==> src/rtl/step_decoder_if.sv <==
// Sample stream into the step decoder and its lock/error status back out.
// Inputs qualified by in_vld; status is registered by the slave side.
interface step_decoder_if;
   logic        restart;
   logic        in_vld;
   logic [11:0] in_val;
   logic        locked;
   logic [1:0]  Xmode;
   logic [11:0] delta;
   logic        err;
   logic [7:0]  err_cnt;

   modport master (
      output restart, in_vld, in_val,
      input  locked, Xmode, delta, err, err_cnt
   );

   modport slave (
      input  restart, in_vld, in_val,
      output locked, Xmode, delta, err, err_cnt
   );
endinterface

==> src/rtl/step_decoder.sv <==
// Locks onto a repeating counter step (0/1/4/8) and flags deviations; 1-cycle registered latency.
// No backpressure: every in_vld sample is consumed, idle cycles (in_vld=0) freeze all state.
module step_decoder #(
   parameter int LOCK_CNT = 4,
   parameter int MISS_MAX = 2
) (
   input  logic         clk,
   input  logic         rst,
   step_decoder_if.slave sif
);

   typedef enum logic [1:0] {IDLE, ACQ, LOCK} state_t;

   state_t      state_q, state_d;
   logic [11:0] prev_q, prev_d;
   logic [11:0] delta_q, delta_d;
   logic        cand_vld_q, cand_vld_d;
   logic [1:0]  cand_q, cand_d;
   logic [3:0]  match_q, match_d;
   logic [3:0]  miss_q, miss_d;
   logic [1:0]  xmode_q, xmode_d;
   logic        locked_q, locked_d;
   logic        err_q, err_d;
   logic [7:0]  err_cnt_q, err_cnt_d;

   logic [11:0] diff;
   logic        legal;
   logic [1:0]  code;
   logic [11:0] lock_step;
   logic [3:0]  match_inc;
   logic [3:0]  miss_inc;
   logic [7:0]  err_cnt_inc;

   assign diff        = sif.in_val - prev_q;
   assign match_inc   = match_q + 4'd1;
   assign miss_inc    = miss_q + 4'd1;
   assign err_cnt_inc = (err_cnt_q == 8'hFF) ? err_cnt_q : err_cnt_q + 8'd1;

   always_comb begin
      legal = 1'b1;
      code  = 2'b00;
      case (diff)
         12'd0:   code = 2'b00;
         12'd1:   code = 2'b01;
         12'd4:   code = 2'b10;
         12'd8:   code = 2'b11;
         default: legal = 1'b0;
      endcase
   end

   always_comb begin
      case (xmode_q)
         2'b00:   lock_step = 12'd0;
         2'b01:   lock_step = 12'd1;
         2'b10:   lock_step = 12'd4;
         default: lock_step = 12'd8;
      endcase
   end

   always_comb begin
      state_d    = state_q;
      prev_d     = prev_q;
      delta_d    = delta_q;
      cand_vld_d = cand_vld_q;
      cand_d     = cand_q;
      match_d    = match_q;
      miss_d     = miss_q;
      xmode_d    = xmode_q;
      locked_d   = locked_q;
      err_d      = 1'b0;
      err_cnt_d  = err_cnt_q;

      if (sif.restart) begin
         // Drop history but keep err_cnt and the last decoded Xmode.
         state_d    = IDLE;
         locked_d   = 1'b0;
         cand_vld_d = 1'b0;
         match_d    = 4'd0;
         miss_d     = 4'd0;
      end else if (sif.in_vld) begin
         case (state_q)
            IDLE: begin
               prev_d     = sif.in_val;
               state_d    = ACQ;
               cand_vld_d = 1'b0;
               match_d    = 4'd0;
            end
            ACQ: begin
               prev_d  = sif.in_val;
               delta_d = diff;
               if (legal) begin
                  if (cand_vld_q && code == cand_q) begin
                     match_d = match_inc;
                  end else begin
                     cand_d     = code;
                     cand_vld_d = 1'b1;
                     match_d    = 4'd1;
                  end
                  if (match_d == 4'(LOCK_CNT)) begin
                     state_d  = LOCK;
                     xmode_d  = cand_d;
                     locked_d = 1'b1;
                     miss_d   = 4'd0;
                  end
               end else begin
                  cand_vld_d = 1'b0;
                  match_d    = 4'd0;
                  err_d      = 1'b1;
                  err_cnt_d  = err_cnt_inc;
               end
            end
            LOCK: begin
               prev_d  = sif.in_val;
               delta_d = diff;
               if (diff == lock_step) begin
                  miss_d = 4'd0;
               end else begin
                  err_d     = 1'b1;
                  err_cnt_d = err_cnt_inc;
                  miss_d    = miss_inc;
                  if (miss_inc == 4'(MISS_MAX)) begin
                     state_d    = ACQ;
                     locked_d   = 1'b0;
                     cand_vld_d = 1'b0;
                     match_d    = 4'd0;
                     miss_d     = 4'd0;
                  end
               end
            end
            default: state_d = IDLE;
         endcase
      end
   end

   always_ff @(posedge clk) begin
      if (rst) begin
         state_q    <= IDLE;
         prev_q     <= 12'd0;
         delta_q    <= 12'd0;
         cand_vld_q <= 1'b0;
         cand_q     <= 2'b00;
         match_q    <= 4'd0;
         miss_q     <= 4'd0;
         xmode_q    <= 2'b00;
         locked_q   <= 1'b0;
         err_q      <= 1'b0;
         err_cnt_q  <= 8'd0;
      end else begin
         state_q    <= state_d;
         prev_q     <= prev_d;
         delta_q    <= delta_d;
         cand_vld_q <= cand_vld_d;
         cand_q     <= cand_d;
         match_q    <= match_d;
         miss_q     <= miss_d;
         xmode_q    <= xmode_d;
         locked_q   <= locked_d;
         err_q      <= err_d;
         err_cnt_q  <= err_cnt_d;
      end
   end

   assign sif.locked  = locked_q;
   assign sif.Xmode   = xmode_q;
   assign sif.delta   = delta_q;
   assign sif.err     = err_q;
   assign sif.err_cnt = err_cnt_q;

endmodule

==> src/flat_wrapper.sv <==
// flat-port wrapper written by rule: the top's interface ports become plain ports
module step_decoder_flat 
#(
   parameter int LOCK_CNT = 4,
   parameter int MISS_MAX = 2
)
  (clk, rst, sif_restart, sif_in_vld, sif_in_val, sif_locked, sif_Xmode, sif_delta, sif_err, sif_err_cnt);
  step_decoder_if sif_i ();
  input  logic clk;
  input  logic rst;
  input wire logic [$bits(sif_i.restart)-1:0] sif_restart;
  input wire logic [$bits(sif_i.in_vld)-1:0] sif_in_vld;
  input wire logic [$bits(sif_i.in_val)-1:0] sif_in_val;
  output wire logic [$bits(sif_i.locked)-1:0] sif_locked;
  output wire logic [$bits(sif_i.Xmode)-1:0] sif_Xmode;
  output wire logic [$bits(sif_i.delta)-1:0] sif_delta;
  output wire logic [$bits(sif_i.err)-1:0] sif_err;
  output wire logic [$bits(sif_i.err_cnt)-1:0] sif_err_cnt;
  assign sif_i.restart = sif_restart;
  assign sif_i.in_vld = sif_in_vld;
  assign sif_i.in_val = sif_in_val;
  assign sif_locked = sif_i.locked;
  assign sif_Xmode = sif_i.Xmode;
  assign sif_delta = sif_i.delta;
  assign sif_err = sif_i.err;
  assign sif_err_cnt = sif_i.err_cnt;
  step_decoder #(.LOCK_CNT(LOCK_CNT), .MISS_MAX(MISS_MAX)) u_core (.clk(clk), .rst(rst), .sif(sif_i));
endmodule
==> config.mk <==
export PLATFORM = ihp-sg13g2
export DESIGN_NAME = step_decoder_flat
export DESIGN_NICKNAME = d
export VERILOG_FILES = /design/src/rtl/step_decoder_if.sv /design/src/rtl/step_decoder.sv /design/src/flat_wrapper.sv
export SDC_FILE = /design/constraint.sdc
export NUM_CORES = 1
export LEC_CHECK = 0
export BUFFER_PORTS_ARGS = -buffer_cell sg13g2_buf_2
export CORE_UTILIZATION = 30
export DETAILED_ROUTE_END_ITERATION = 6
export SLEW_MARGIN = 20
export SYNTH_ARGS = -nofsm -noshare
export SYNTH_HDL_FRONTEND = slang
export SYNTH_SLANG_ARGS = --single-unit
export TNS_END_PERCENT = 5
==> constraint.sdc <==
create_clock -name clk -period 4.4 [get_ports clk]
set_clock_uncertainty 0.05 [all_clocks]
set_input_delay 0.44 -clock clk [delete_from_list [all_inputs] [get_ports clk]]
set_output_delay 0.44 -clock clk [all_outputs]
set_load 0.02 [all_outputs]
==> flow_metrics.env, run 1 <==
export IMPL_design_die_area_um2=32400
export IMPL_die_height_um=180
export IMPL_critical_path_reg2reg_endpoint="u_core.sif.err_cnt[1]"
export IMPL_cts_repair_resize_count=0
export IMPL_grt_use_metal4_pct=0
export IMPL_maximum_fanout_encountered_on_the_critical_timing_path=8
export IMPL_ys_warn_count=1
export IMPL_post_synth_xor_area_fraction_pct=3.68
export IMPL_number_of_max_fanout_violations_in_the_final_report=0
export IMPL_vias=3201
export IMPL_cell_chain_critical_path="buf_2 > nor2b_2 > nand3_1 > a221oi_1 > a21oi_2 > or4_2 > a21oi_2 > nor3_2 > a221oi_1 > buf_1 > nand3_1 > a21oi_1"
export IMPL_largest_net_degree_at_the_start_of_global_routing=9
export IMPL_synth_commonest_cells="sg13g2_nand2_1 (62), sg13g2_a21oi_1 (51), sg13g2_dfrbpq_1 (49)"
export IMPL_number_of_global_route_vias_before_repair=3222
export IMPL_num_io_pins=40
export IMPL_hold_viol=0
export IMPL_timing_final_max_slew_violations=0
export IMPL_number_of_different_library_cells_in_the_post_synthesis_netlist=39
export IMPL_timing_setup_critical_path_class="input pin to flop"
export IMPL_initial_antenna_violation_count=0
export IMPL_delay_contributed_by_the_slowest_stage_of_the_critical_path_ns=0.46
export IMPL_synth_ff_latch_count=49
export IMPL_wl_per_cell_um=21.5
export IMPL_pwr_density_cell_nw_per_um2=141
export IMPL_outcome="completed"
export IMPL_yosys_most_used_dff="sg13g2_dfrbpq_1"
export IMPL_whs_path_depth=2
export IMPL_cts_num_sinks=49
export IMPL_cts_hold_buf=0
export IMPL_combined_area_of_all_synthesized_cells_um2=6310
export IMPL_cp_required_ns=4.40
export IMPL_cts_tree="done"
export IMPL_route_layer_metal2_wl_um=6400
export IMPL_worst_r2r_setup_slack_ns=1.75
export IMPL_place_hpwl_um=9540
export IMPL_final_period_utilization_pct=61.3
export IMPL_worst_reg2reg_path_length_in_cells=11
export IMPL_n_tap_cell=0
export IMPL_timing_critical_path_buf_inv=2
export IMPL_clock_latency_on_the_worst_skew_pair_ns=0.18
export IMPL_netlist_instances=458
export IMPL_critical_path_slowest_cell="sg13g2_a221oi_1"
export IMPL_core_area_um2=20800
export IMPL_diodes=0
export IMPL_clock_root_cell="sg13g2_buf_8"
export IMPL_placed_cell_area_um2=6840
export IMPL_final_area_um2=7090
export IMPL_port_buffers=39
export IMPL_layout_drive_gt1_share_pct=12.0
export IMPL_gr_usage_all_layers_pct=5.00
export IMPL_grt_pass1_wl_um=19200
export IMPL_cts_repair_timing_setup_buffer_count=0
export IMPL_hp_class="flop to flop"
export IMPL_post_synth_mux_area_share_pct=2.04
export IMPL_post_drt_via_cell_ratio=5.83
export IMPL_timing_slew_headroom_pct=78.9
export IMPL_area_delta_synth_final_pct=12.3
export IMPL_tritoncts_num_buffers=9
export IMPL_yosysMostFrequentCell="sg13g2_nand2_1"
export IMPL_setup_worst_path_end_class="flop"
export IMPL_post_synth_and_or_nand_nor_area_fraction_pct=32.5
export IMPL_initialDrtViolationCount=117
export IMPL_hold_path_endpoint="u_core.sif.delta[10]"
export IMPL_place_congestion=0.469
export IMPL_htree_levels=3
export IMPL_max_freq_mhz=371
export IMPL_synthesized_area_fraction_occupied_by_ao_oa_aoi_and_oai_cells_pct=17.1
export IMPL_drc=0
export IMPL_initial_core_util_pct=30.4
export IMPL_cts_buffer_depth=2
export IMPL_worst_hold_margin_ns=0.247
export IMPL_post_layout_total_power_uw=998
export IMPL_finalWorstPathRequiredPeriod_ns=2.70
export IMPL_critPathTopFamily="compound AO/OA/AOI/OAI gates"
export IMPL_detailroute_wirelength_metal4_um=235
export IMPL_power_leakage_uw=0.870
export IMPL_fin_nets=560
export IMPL_slew_at_the_pin_closest_to_its_max_slew_limit_ns=0.529
export IMPL_top_usage_layer="Metal2"
export IMPL_drt_first_pass_iters=5
export IMPL_crit_cells=12
export IMPL_globalRouteOverflowTotal=0
export IMPL_start_kind="input pin"
export IMPL_avgSynthCellArea_um2=13.8
export IMPL_post_synth_main_area_contributors="sg13g2_dfrbpq_1 (38%), sg13g2_a21oi_1 (7.3%), sg13g2_nand2_1 (7.1%), sg13g2_o21ai_1 (4.6%), sg13g2_nor2_1 (4.3%)"
export IMPL_ant_nets=0
export IMPL_power_ir_vdd_worst_mv=2.28
export IMPL_globalRoutemetal3Util_pct=7.97
export IMPL_worstHoldStart="u_core.sif.delta[10]"
export IMPL_finalSetupTns_ns=0
export IMPL_unrepaired_setup_endpoints_after_global_routing="false"
export IMPL_synth_largest_type_area_fraction_pct=38.0
export IMPL_globalRoutemetal2Util_pct=12.5
export IMPL_synth_yosys_seq_area_share_pct=38.0
export IMPL_setup_viol_count_final=0
export IMPL_critPathArrivalTime_ns=2.69
export IMPL_die_width_um=180
export IMPL_routed_wl_metal3_um=5150
export IMPL_r2r_path_start="u_core.prev_q[0]"
export IMPL_synth_area_leader_cell="sg13g2_dfrbpq_1"
export IMPL_maxCapViolCount=0
export IMPL_cts_clk_slew_worst_paths_ns=0.03
export IMPL_route_final_wire_length_um=11800
export IMPL_main_combinational_cell_family_by_area_after_synthesis="simple AND/OR/NAND/NOR gates"
export IMPL_floorplan_rows=38
cell type report:
cell class | count | area [um2]
Inverter | 24 | 132
Sequential cell | 49 | 2400
Clock inverter | 7 | 38.1
Tie cell | 49 | 356
Multi-Input combinational cell | 357 | 3490
Timing Repair Buffer | 54 | 463
Fill cell | 1406 | 13700
Clock buffer | 9 | 212
report_power, final:
group	internal [uW]	switching, uW
combinational	38.4	63.8
clock	155	123
sequential	612	4.64
cell families (layout without fill, tap and decap cells):
kind of cell / count (synthesis) / in the layout
XOR/XNOR: 16 / 16
buffers and inverters: 51 / 94
multiplexers: 7 / 7
flip-flops: 49 / 49
AO/OA/AOI/OAI: 107 / 107
other: 1 / 49
AND/OR/NAND/NOR: 227 / 227
worst max-delay path by stage:
stage	start	endpoint	slack [ns]
2_1_floorplan	sif_in_val[4]	u_core.sif.locked	2.34
3_3_place_gp	sif_in_val[0]	u_core.sif.err_cnt[1]	1.68
3_5_place_dp	sif_in_val[0]	u_core.sif.err_cnt[1]	1.55
4_1_cts	sif_in_val[0]	u_core.sif.err_cnt[1]	1.74
5_1_grt	sif_in_val[0]	u_core.sif.err_cnt[1]	1.46
6_report	sif_in_val[0]	u_core.sif.err_cnt[1]	1.70
per-stage QoR:
step	worst slack, ns	instances	utilization (%)
after detailed placement	1.55	533	33.0
after floorplan	2.34	506	-
after global routing	1.46	549	34.2
final	1.70	549	34.2
after global placement	1.68	533	33.0
after CTS	1.74	549	34.2
metal layers:
layer	part of all wire (%)	vias to the layer above
Metal1	-	1730
Metal4	2.0	0
Metal3	44	57
Metal2	54	1414
Metal5	0	-
cell usage in the layout, fill, tap and decap left out, types with 16 or more instances in the layout:
master / count
sg13g2_and2_1: 17
sg13g2_nand2b_1: 16
sg13g2_nor2_1: 37
sg13g2_dfrbpq_1: 49
sg13g2_a21oi_1: 51
sg13g2_buf_2: 39
sg13g2_tiehi: 49
sg13g2_nor2b_1: 20
sg13g2_nand2_1: 62
sg13g2_o21ai_1: 32
sg13g2_inv_1: 30
sg13g2_nand3_1: 19
state kept, by name, indices dropped and copies added, names as in the netlist:
signal / flops
u_core.cand_vld_q: 1
u_core.miss_q: 4
u_core.sif.err: 1
u_core.sif.err_cnt: 8
u_core.sif.delta: 12
u_core.prev_q: 12
u_core.sif.locked: 1
u_core.match_q: 4
u_core.state_q: 2
u_core.cand_q: 2
u_core.sif.Xmode: 2
tightest hold or removal path: stages, from the launching register on:
cell and delay (ns):
sg13g2_dfrbpq_1 0.18, sg13g2_nand2_1 0.03, sg13g2_a21oi_1 0.05
Note: power is estimated with default switching activity, not from simulation.
==> run 2: changes to the inputs <==
==> constraint.sdc (replaced) <==
create_clock -name clk -period 2.3 [get_ports clk]
set_clock_uncertainty 0.05 [all_clocks]
set_input_delay 0.23 -clock clk [delete_from_list [all_inputs] [get_ports clk]]
set_output_delay 0.23 -clock clk [all_outputs]
set_load 0.02 [all_outputs]
==> flow_metrics.env, run 2 (synthesis gave the netlist of run 1 again) <==
export IMPL_outcome="completed"
export IMPL_area_delta_synth_final_pct=15.6
export IMPL_core_area_um2=20800
export IMPL_cell_chain_critical_path="nor2b_2 > nand3_1 > a221oi_1 > buf_2 > buf_1 > o21ai_1 > a21oi_1 > a21oi_2 > nor3_2 > buf_2 > buf_1 > a21o_1 > o21ai_1 > a21oi_1"
export IMPL_fin_nets=585
export IMPL_largest_net_degree_at_the_start_of_global_routing=9
export IMPL_port_buffers=39
export IMPL_placed_cells=540
export IMPL_drt_first_pass_iters=4
export IMPL_maxCapViolCount=0
export IMPL_pwr_density_cell_nw_per_um2=262
export IMPL_layout_core_utilization_pct=35.2
export IMPL_share_seq_of_total_power_pct=61.8
export IMPL_maximum_fanout_encountered_on_the_critical_timing_path=8
export IMPL_critical_path_slowest_cell="sg13g2_a21o_1"
export IMPL_p_int_uw=1550
export IMPL_cts_num_sinks=49
export IMPL_finalSetupTns_ns=0
export IMPL_start_kind="flop"
export IMPL_power_switching_fraction_pct=18.8
export IMPL_switchingPower_uw=359
export IMPL_ant_nets=0
export IMPL_grt_pass1_wl_um=19200
export IMPL_number_of_max_fanout_violations_in_the_final_report=0
export IMPL_initial_antenna_violation_count=0
export IMPL_drc=0
export IMPL_power_ir_vdd_worst_mv=3.36
export IMPL_cts_tree="done"
export IMPL_slew_at_the_pin_closest_to_its_max_slew_limit_ns=0.503
export IMPL_diodes=0
export IMPL_seq_area_um2=2400
export IMPL_timing_slew_headroom_pct=79.9
export IMPL_place_hpwl_um=9610
export IMPL_power_frac_comb_pct=10.9
export IMPL_top_usage_layer="Metal2"
export IMPL_gr_usage_all_layers_pct=4.97
export IMPL_initial_core_util_pct=30.4
export IMPL_most_common_cell_after_layout_fill_and_taps_aside="sg13g2_nand2_1"
export IMPL_number_of_global_route_vias_before_repair=3165
export IMPL_die_width_um=180
export IMPL_setup_worst_path_end_class="flop"
export IMPL_place_congestion=0.476
export IMPL_delay_contributed_by_the_slowest_stage_of_the_critical_path_ns=0.21
export IMPL_floorplan_rows=38
export IMPL_tritoncts_num_buffers=9
export IMPL_clock_latency_on_the_worst_skew_pair_ns=0.17
export IMPL_finalWorstPathRequiredPeriod_ns=2.18
export IMPL_die_height_um=180
export IMPL_clock_root_cell="sg13g2_buf_8"
export IMPL_initialDrtViolationCount=146
export IMPL_share_clk_of_total_power_pct=27.3
export IMPL_grt_use_metal4_pct=0
export IMPL_route_final_wire_length_um=12100
export IMPL_n_tap_cell=0
export IMPL_wl_per_cell_um=21.1
export IMPL_globalRouteOverflowTotal=0
export IMPL_num_io_pins=40
export IMPL_globalRoutemetal3Util_pct=7.96
export IMPL_htree_levels=3
export IMPL_cts_hold_buf=0
export IMPL_cts_buffer_depth=2
export IMPL_timing_final_max_slew_violations=0
export IMPL_vias=3258
export IMPL_post_layout_total_power_uw=1910
export IMPL_layout_drive_gt1_share_pct=13.1
export IMPL_design_die_area_um2=32400
export IMPL_globalRoutemetal2Util_pct=12.4
export IMPL_mostFrequentLayoutCells="sg13g2_nand2_1 (62), sg13g2_a21oi_1 (51), sg13g2_tiehi (49)"
export IMPL_hold_viol=0
export IMPL_timing_setup_critical_path_class="flop to flop"
export IMPL_cp_required_ns=2.30
export IMPL_power_leakage_uw=0.860
export IMPL_finalNonFillerCells=574
export IMPL_max_freq_mhz=460
export IMPL_critPathArrivalTime_ns=2.17
export IMPL_hp_class="input pin to flop"
export IMPL_n_fill_cell=1402
export IMPL_cts_clk_slew_worst_paths_ns=0.03
export IMPL_post_drt_via_cell_ratio=5.68
export IMPL_setup_viol_count_final=0
export IMPL_multi_input_comb_area_um2=3490
export IMPL_final_period_utilization_pct=94.6
run 2: cell types whose count changed in the layout (fill, tap and decap cells not counted):
cell             before  now
sg13g2_buf_1         15   33
sg13g2_buf_2         39   45
sg13g2_buf_4          0    1
sg13g2_dfrbpq_1      49   48
sg13g2_dfrbpq_2       0    1
sg13g2_nor2b_1       20   19
sg13g2_nor2b_2        2    3
run 2: area by class of cell:
class                      instances  area share, %
clock buffer                       9           2.91
clock inverter                     7          0.522
multi-input combinational        357           47.9
inverter                          24           1.82
tie                               49           4.87
sequential                        49           32.9
timing repair buffer              79           9.08
run 2: final timing paths:
| kind | startpoint | end | slack, ns | cells after the start |
|---|---|---|---|---|
| worst min-delay path | sif_in_val[11] | u_core.prev_q[11] | 0.20 | 3 |
| worst max register to register | u_core.prev_q[0] | u_core.match_q[3] | 0.12 | 14 |
| worst max-delay path | u_core.prev_q[0] | u_core.match_q[3] | 0.12 | 14 |
| worst min register to register | u_core.sif.delta[8] | u_core.sif.delta[8] | 0.24 | 2 |
run 2: power by group through the flow:
stage | clock (uW) | combinational [uW] | sequential (uW)
after detailed placement | 0 | 198 | 1190
after global routing | 576 | 232 | 1180
final | 520 | 208 | 1180
after global placement | 0 | 193 | 1190
after floorplan | 0 | 151 | 1190
after CTS | 544 | 198 | 1180
run 2: routing by layer:
layer / share of wire [%] / wire [um]
Metal5: 0 / 0
Metal4: 1.8 / 223
Metal3: 43 / 5240
Metal2: 55 / 6620
run 2: through the flow:
stage                     hold slack (ns)  setup slack, ns  cell area [um2]
after floorplan                     0.233            0.421             6660
after CTS                           0.184           0.0640             7150
final                               0.196            0.124             7300
after global routing                0.189          -0.0135             7300
after detailed placement            0.240           0.0390             6900
after global placement              0.242           0.0800             6900
run 2: critical path: cells and delay by family (launching register included):
family | cells | cell delay, ns
compound gates | 7 | 0.90
simple gates | 3 | 0.40
buf+inv | 4 | 0.48
flops | 1 | 0.20
run 2: timing repair:
item,CTS,global route
setup buffers,0,18
gates resized for setup,0,5
setup endpoints to repair,0,18
==> run 3: changes to the inputs <==
--- a/config.mk
+++ b/config.mk
@@ -6,8 +6,10 @@
 export NUM_CORES = 1
 export LEC_CHECK = 0
 export BUFFER_PORTS_ARGS = -buffer_cell sg13g2_buf_2
+export CAP_MARGIN = 20
 export CORE_UTILIZATION = 30
 export DETAILED_ROUTE_END_ITERATION = 6
+export PLACE_DENSITY = 0.44
 export SLEW_MARGIN = 20
 export SYNTH_ARGS = -nofsm -noshare
 export SYNTH_HDL_FRONTEND = slang
==> flow_metrics.env, run 3 (synthesis gave the netlist of run 1 again) <==
export IMPL_outcome="completed"
export IMPL_fin_nets=577
export IMPL_cell_chain_critical_path="nor2b_2 > buf_1 > a221oi_1 > buf_1 > o21ai_1 > buf_2 > nand2_2 > mux2_2 > nand2_1 > o21ai_1 > a221oi_1 > buf_8 > buf_8 > nand3_1 > a21oi_1"
export IMPL_delay_contributed_by_the_slowest_stage_of_the_critical_path_ns=0.22
export IMPL_die_width_um=180
export IMPL_number_of_max_fanout_violations_in_the_final_report=0
export IMPL_vias=3225
export IMPL_cp_required_ns=2.30
export IMPL_power_ir_vdd_worst_mv=3.11
export IMPL_worst_hold_margin_ns=0.187
export IMPL_critPathArrivalTime_ns=2.10
export IMPL_ant_nets=0
export IMPL_power_leakage_uw=0.857
export IMPL_placed_cells=543
export IMPL_floorplan_rows=38
export IMPL_tritoncts_num_buffers=9
export IMPL_layout_drive_gt1_share_pct=13.3
export IMPL_place_congestion=0.471
export IMPL_cts_buffer_depth=2
export IMPL_htree_levels=3
export IMPL_post_drt_via_cell_ratio=5.70
export IMPL_placed_cell_area_um2=6950
export IMPL_timing_slew_headroom_pct=87.1
export IMPL_initial_antenna_violation_count=0
export IMPL_cts_num_sinks=49
export IMPL_place_hpwl_um=9900
export IMPL_port_buffers=39
export IMPL_maximum_fanout_encountered_on_the_critical_timing_path=8
export IMPL_initialDrtViolationCount=140
export IMPL_grt_pass1_wl_um=20300
export IMPL_drt_first_pass_iters=4
export IMPL_setup_worst_path_end_class="flop"
export IMPL_slew_at_the_pin_closest_to_its_max_slew_limit_ns=0.323
export IMPL_unrepaired_setup_endpoints_after_global_routing="true"
export IMPL_initial_core_util_pct=30.4
export IMPL_timing_setup_critical_path_class="flop to flop"
export IMPL_clock_latency_on_the_worst_skew_pair_ns=0.18
export IMPL_timing_final_max_slew_violations=0
export IMPL_mostFrequentLayoutCells="sg13g2_nand2_1 (62), sg13g2_a21oi_1 (51), sg13g2_tiehi (49)"
export IMPL_maxCapViolCount=0
export IMPL_hold_viol=0
export IMPL_globalRouteOverflowTotal=0
export IMPL_final_period_utilization_pct=91.4
export IMPL_number_of_global_route_vias_before_repair=3290
export IMPL_route_final_wire_length_um=12600
export IMPL_wl_per_cell_um=22.3
export IMPL_area_delta_synth_final_pct=15.1
export IMPL_gr_usage_all_layers_pct=5.38
export IMPL_largest_net_degree_at_the_start_of_global_routing=9
export IMPL_max_freq_mhz=476
export IMPL_critical_path_slowest_cell="sg13g2_a221oi_1"
export IMPL_post_layout_total_power_uw=1930
export IMPL_setup_viol_count_final=0
export IMPL_final_area_um2=7270
export IMPL_cts_clk_slew_worst_paths_ns=0.04
export IMPL_drc=0
export IMPL_finalNonFillerCells=566
export IMPL_design_die_area_um2=32400
export IMPL_cts_tree="done"
export IMPL_hp_class="input pin to flop"
export IMPL_die_height_um=180
export IMPL_num_io_pins=40
export IMPL_finalWorstPathRequiredPeriod_ns=2.10
export IMPL_cts_hold_buf=0
export IMPL_most_common_cell_after_layout_fill_and_taps_aside="sg13g2_nand2_1"
export IMPL_core_area_um2=20800
export IMPL_clock_root_cell="sg13g2_buf_8"
export IMPL_n_tap_cell=0
export IMPL_diodes=0
export IMPL_start_kind="flop"
export IMPL_pwr_density_cell_nw_per_um2=266
## run 3: final timing paths
check	startpoint	end	slack, ns	depth (start not counted)
setup / recovery	u_core.prev_q[0]	u_core.sif.err_cnt[1]	0.20	15
hold / removal	sif_in_val[11]	u_core.prev_q[11]	0.19	3
setup reg to reg	u_core.prev_q[0]	u_core.sif.err_cnt[1]	0.20	15
hold reg to reg	u_core.sif.delta[9]	u_core.sif.delta[9]	0.25	2
## run 3: power breakdown
part | internal, uW | switching, uW | total, uW
clock | 298 | 250 | 549
combinational | 79.2 | 126 | 205
sequential | 1170 | 9.10 | 1180
## run 3: per-layer routing
| layer | GRT usage [%] | wire length [um] | vias to the layer above |
|---|---|---|---|
| Metal5 | 0 | 0 | - |
| Metal4 | 0 | 141 | 0 |
| Metal3 | 8.91 | 5790 | 23 |
| Metal2 | 13.1 | 6710 | 1435 |
| Metal1 | - | - | 1767 |
## run 3: timing repair
action                                  4_1_cts  5_1_grt
setup buffers                                 0        7
resized for setup                             0        4
endpoints found under the setup margin        0       19
hold endpoints to repair                      0        0
## run 3: critical path, delay by kind of cell, from the launching register on
| kind | cells | cell delay (ns) |
|---|---|---|
| AOI/OAI and AO/OA | 5 | 0.55 |
| buffers and inverters | 5 | 0.57 |
| DFF | 1 | 0.21 |
| muxes | 1 | 0.20 |
| and+or+nand+nor | 4 | 0.39 |
## run 3: through the flow
stage / worst slack [ns] / setup TNS, ns / utilization [%]
floorplan: 0.421 / 0 / -
global route: -0.00517 / -0.00914 / 35.0
CTS: 0.0830 / 0 / 34.7
finish: 0.197 / 0 / 35.0
detailed placement: 0.0616 / 0 / 33.5
global placement: 0.0574 / 0 / 33.5
## run 3: layout make-up
cell class              count  area, um2
fillers                  1431      13500
multi-input cells         357       3490
flip-flops and latches     49       2400
repair buffers             71        633
tie cells                  49        356
clock buffers               9        212
inverters                  24        132
clock inverters             7       38.1
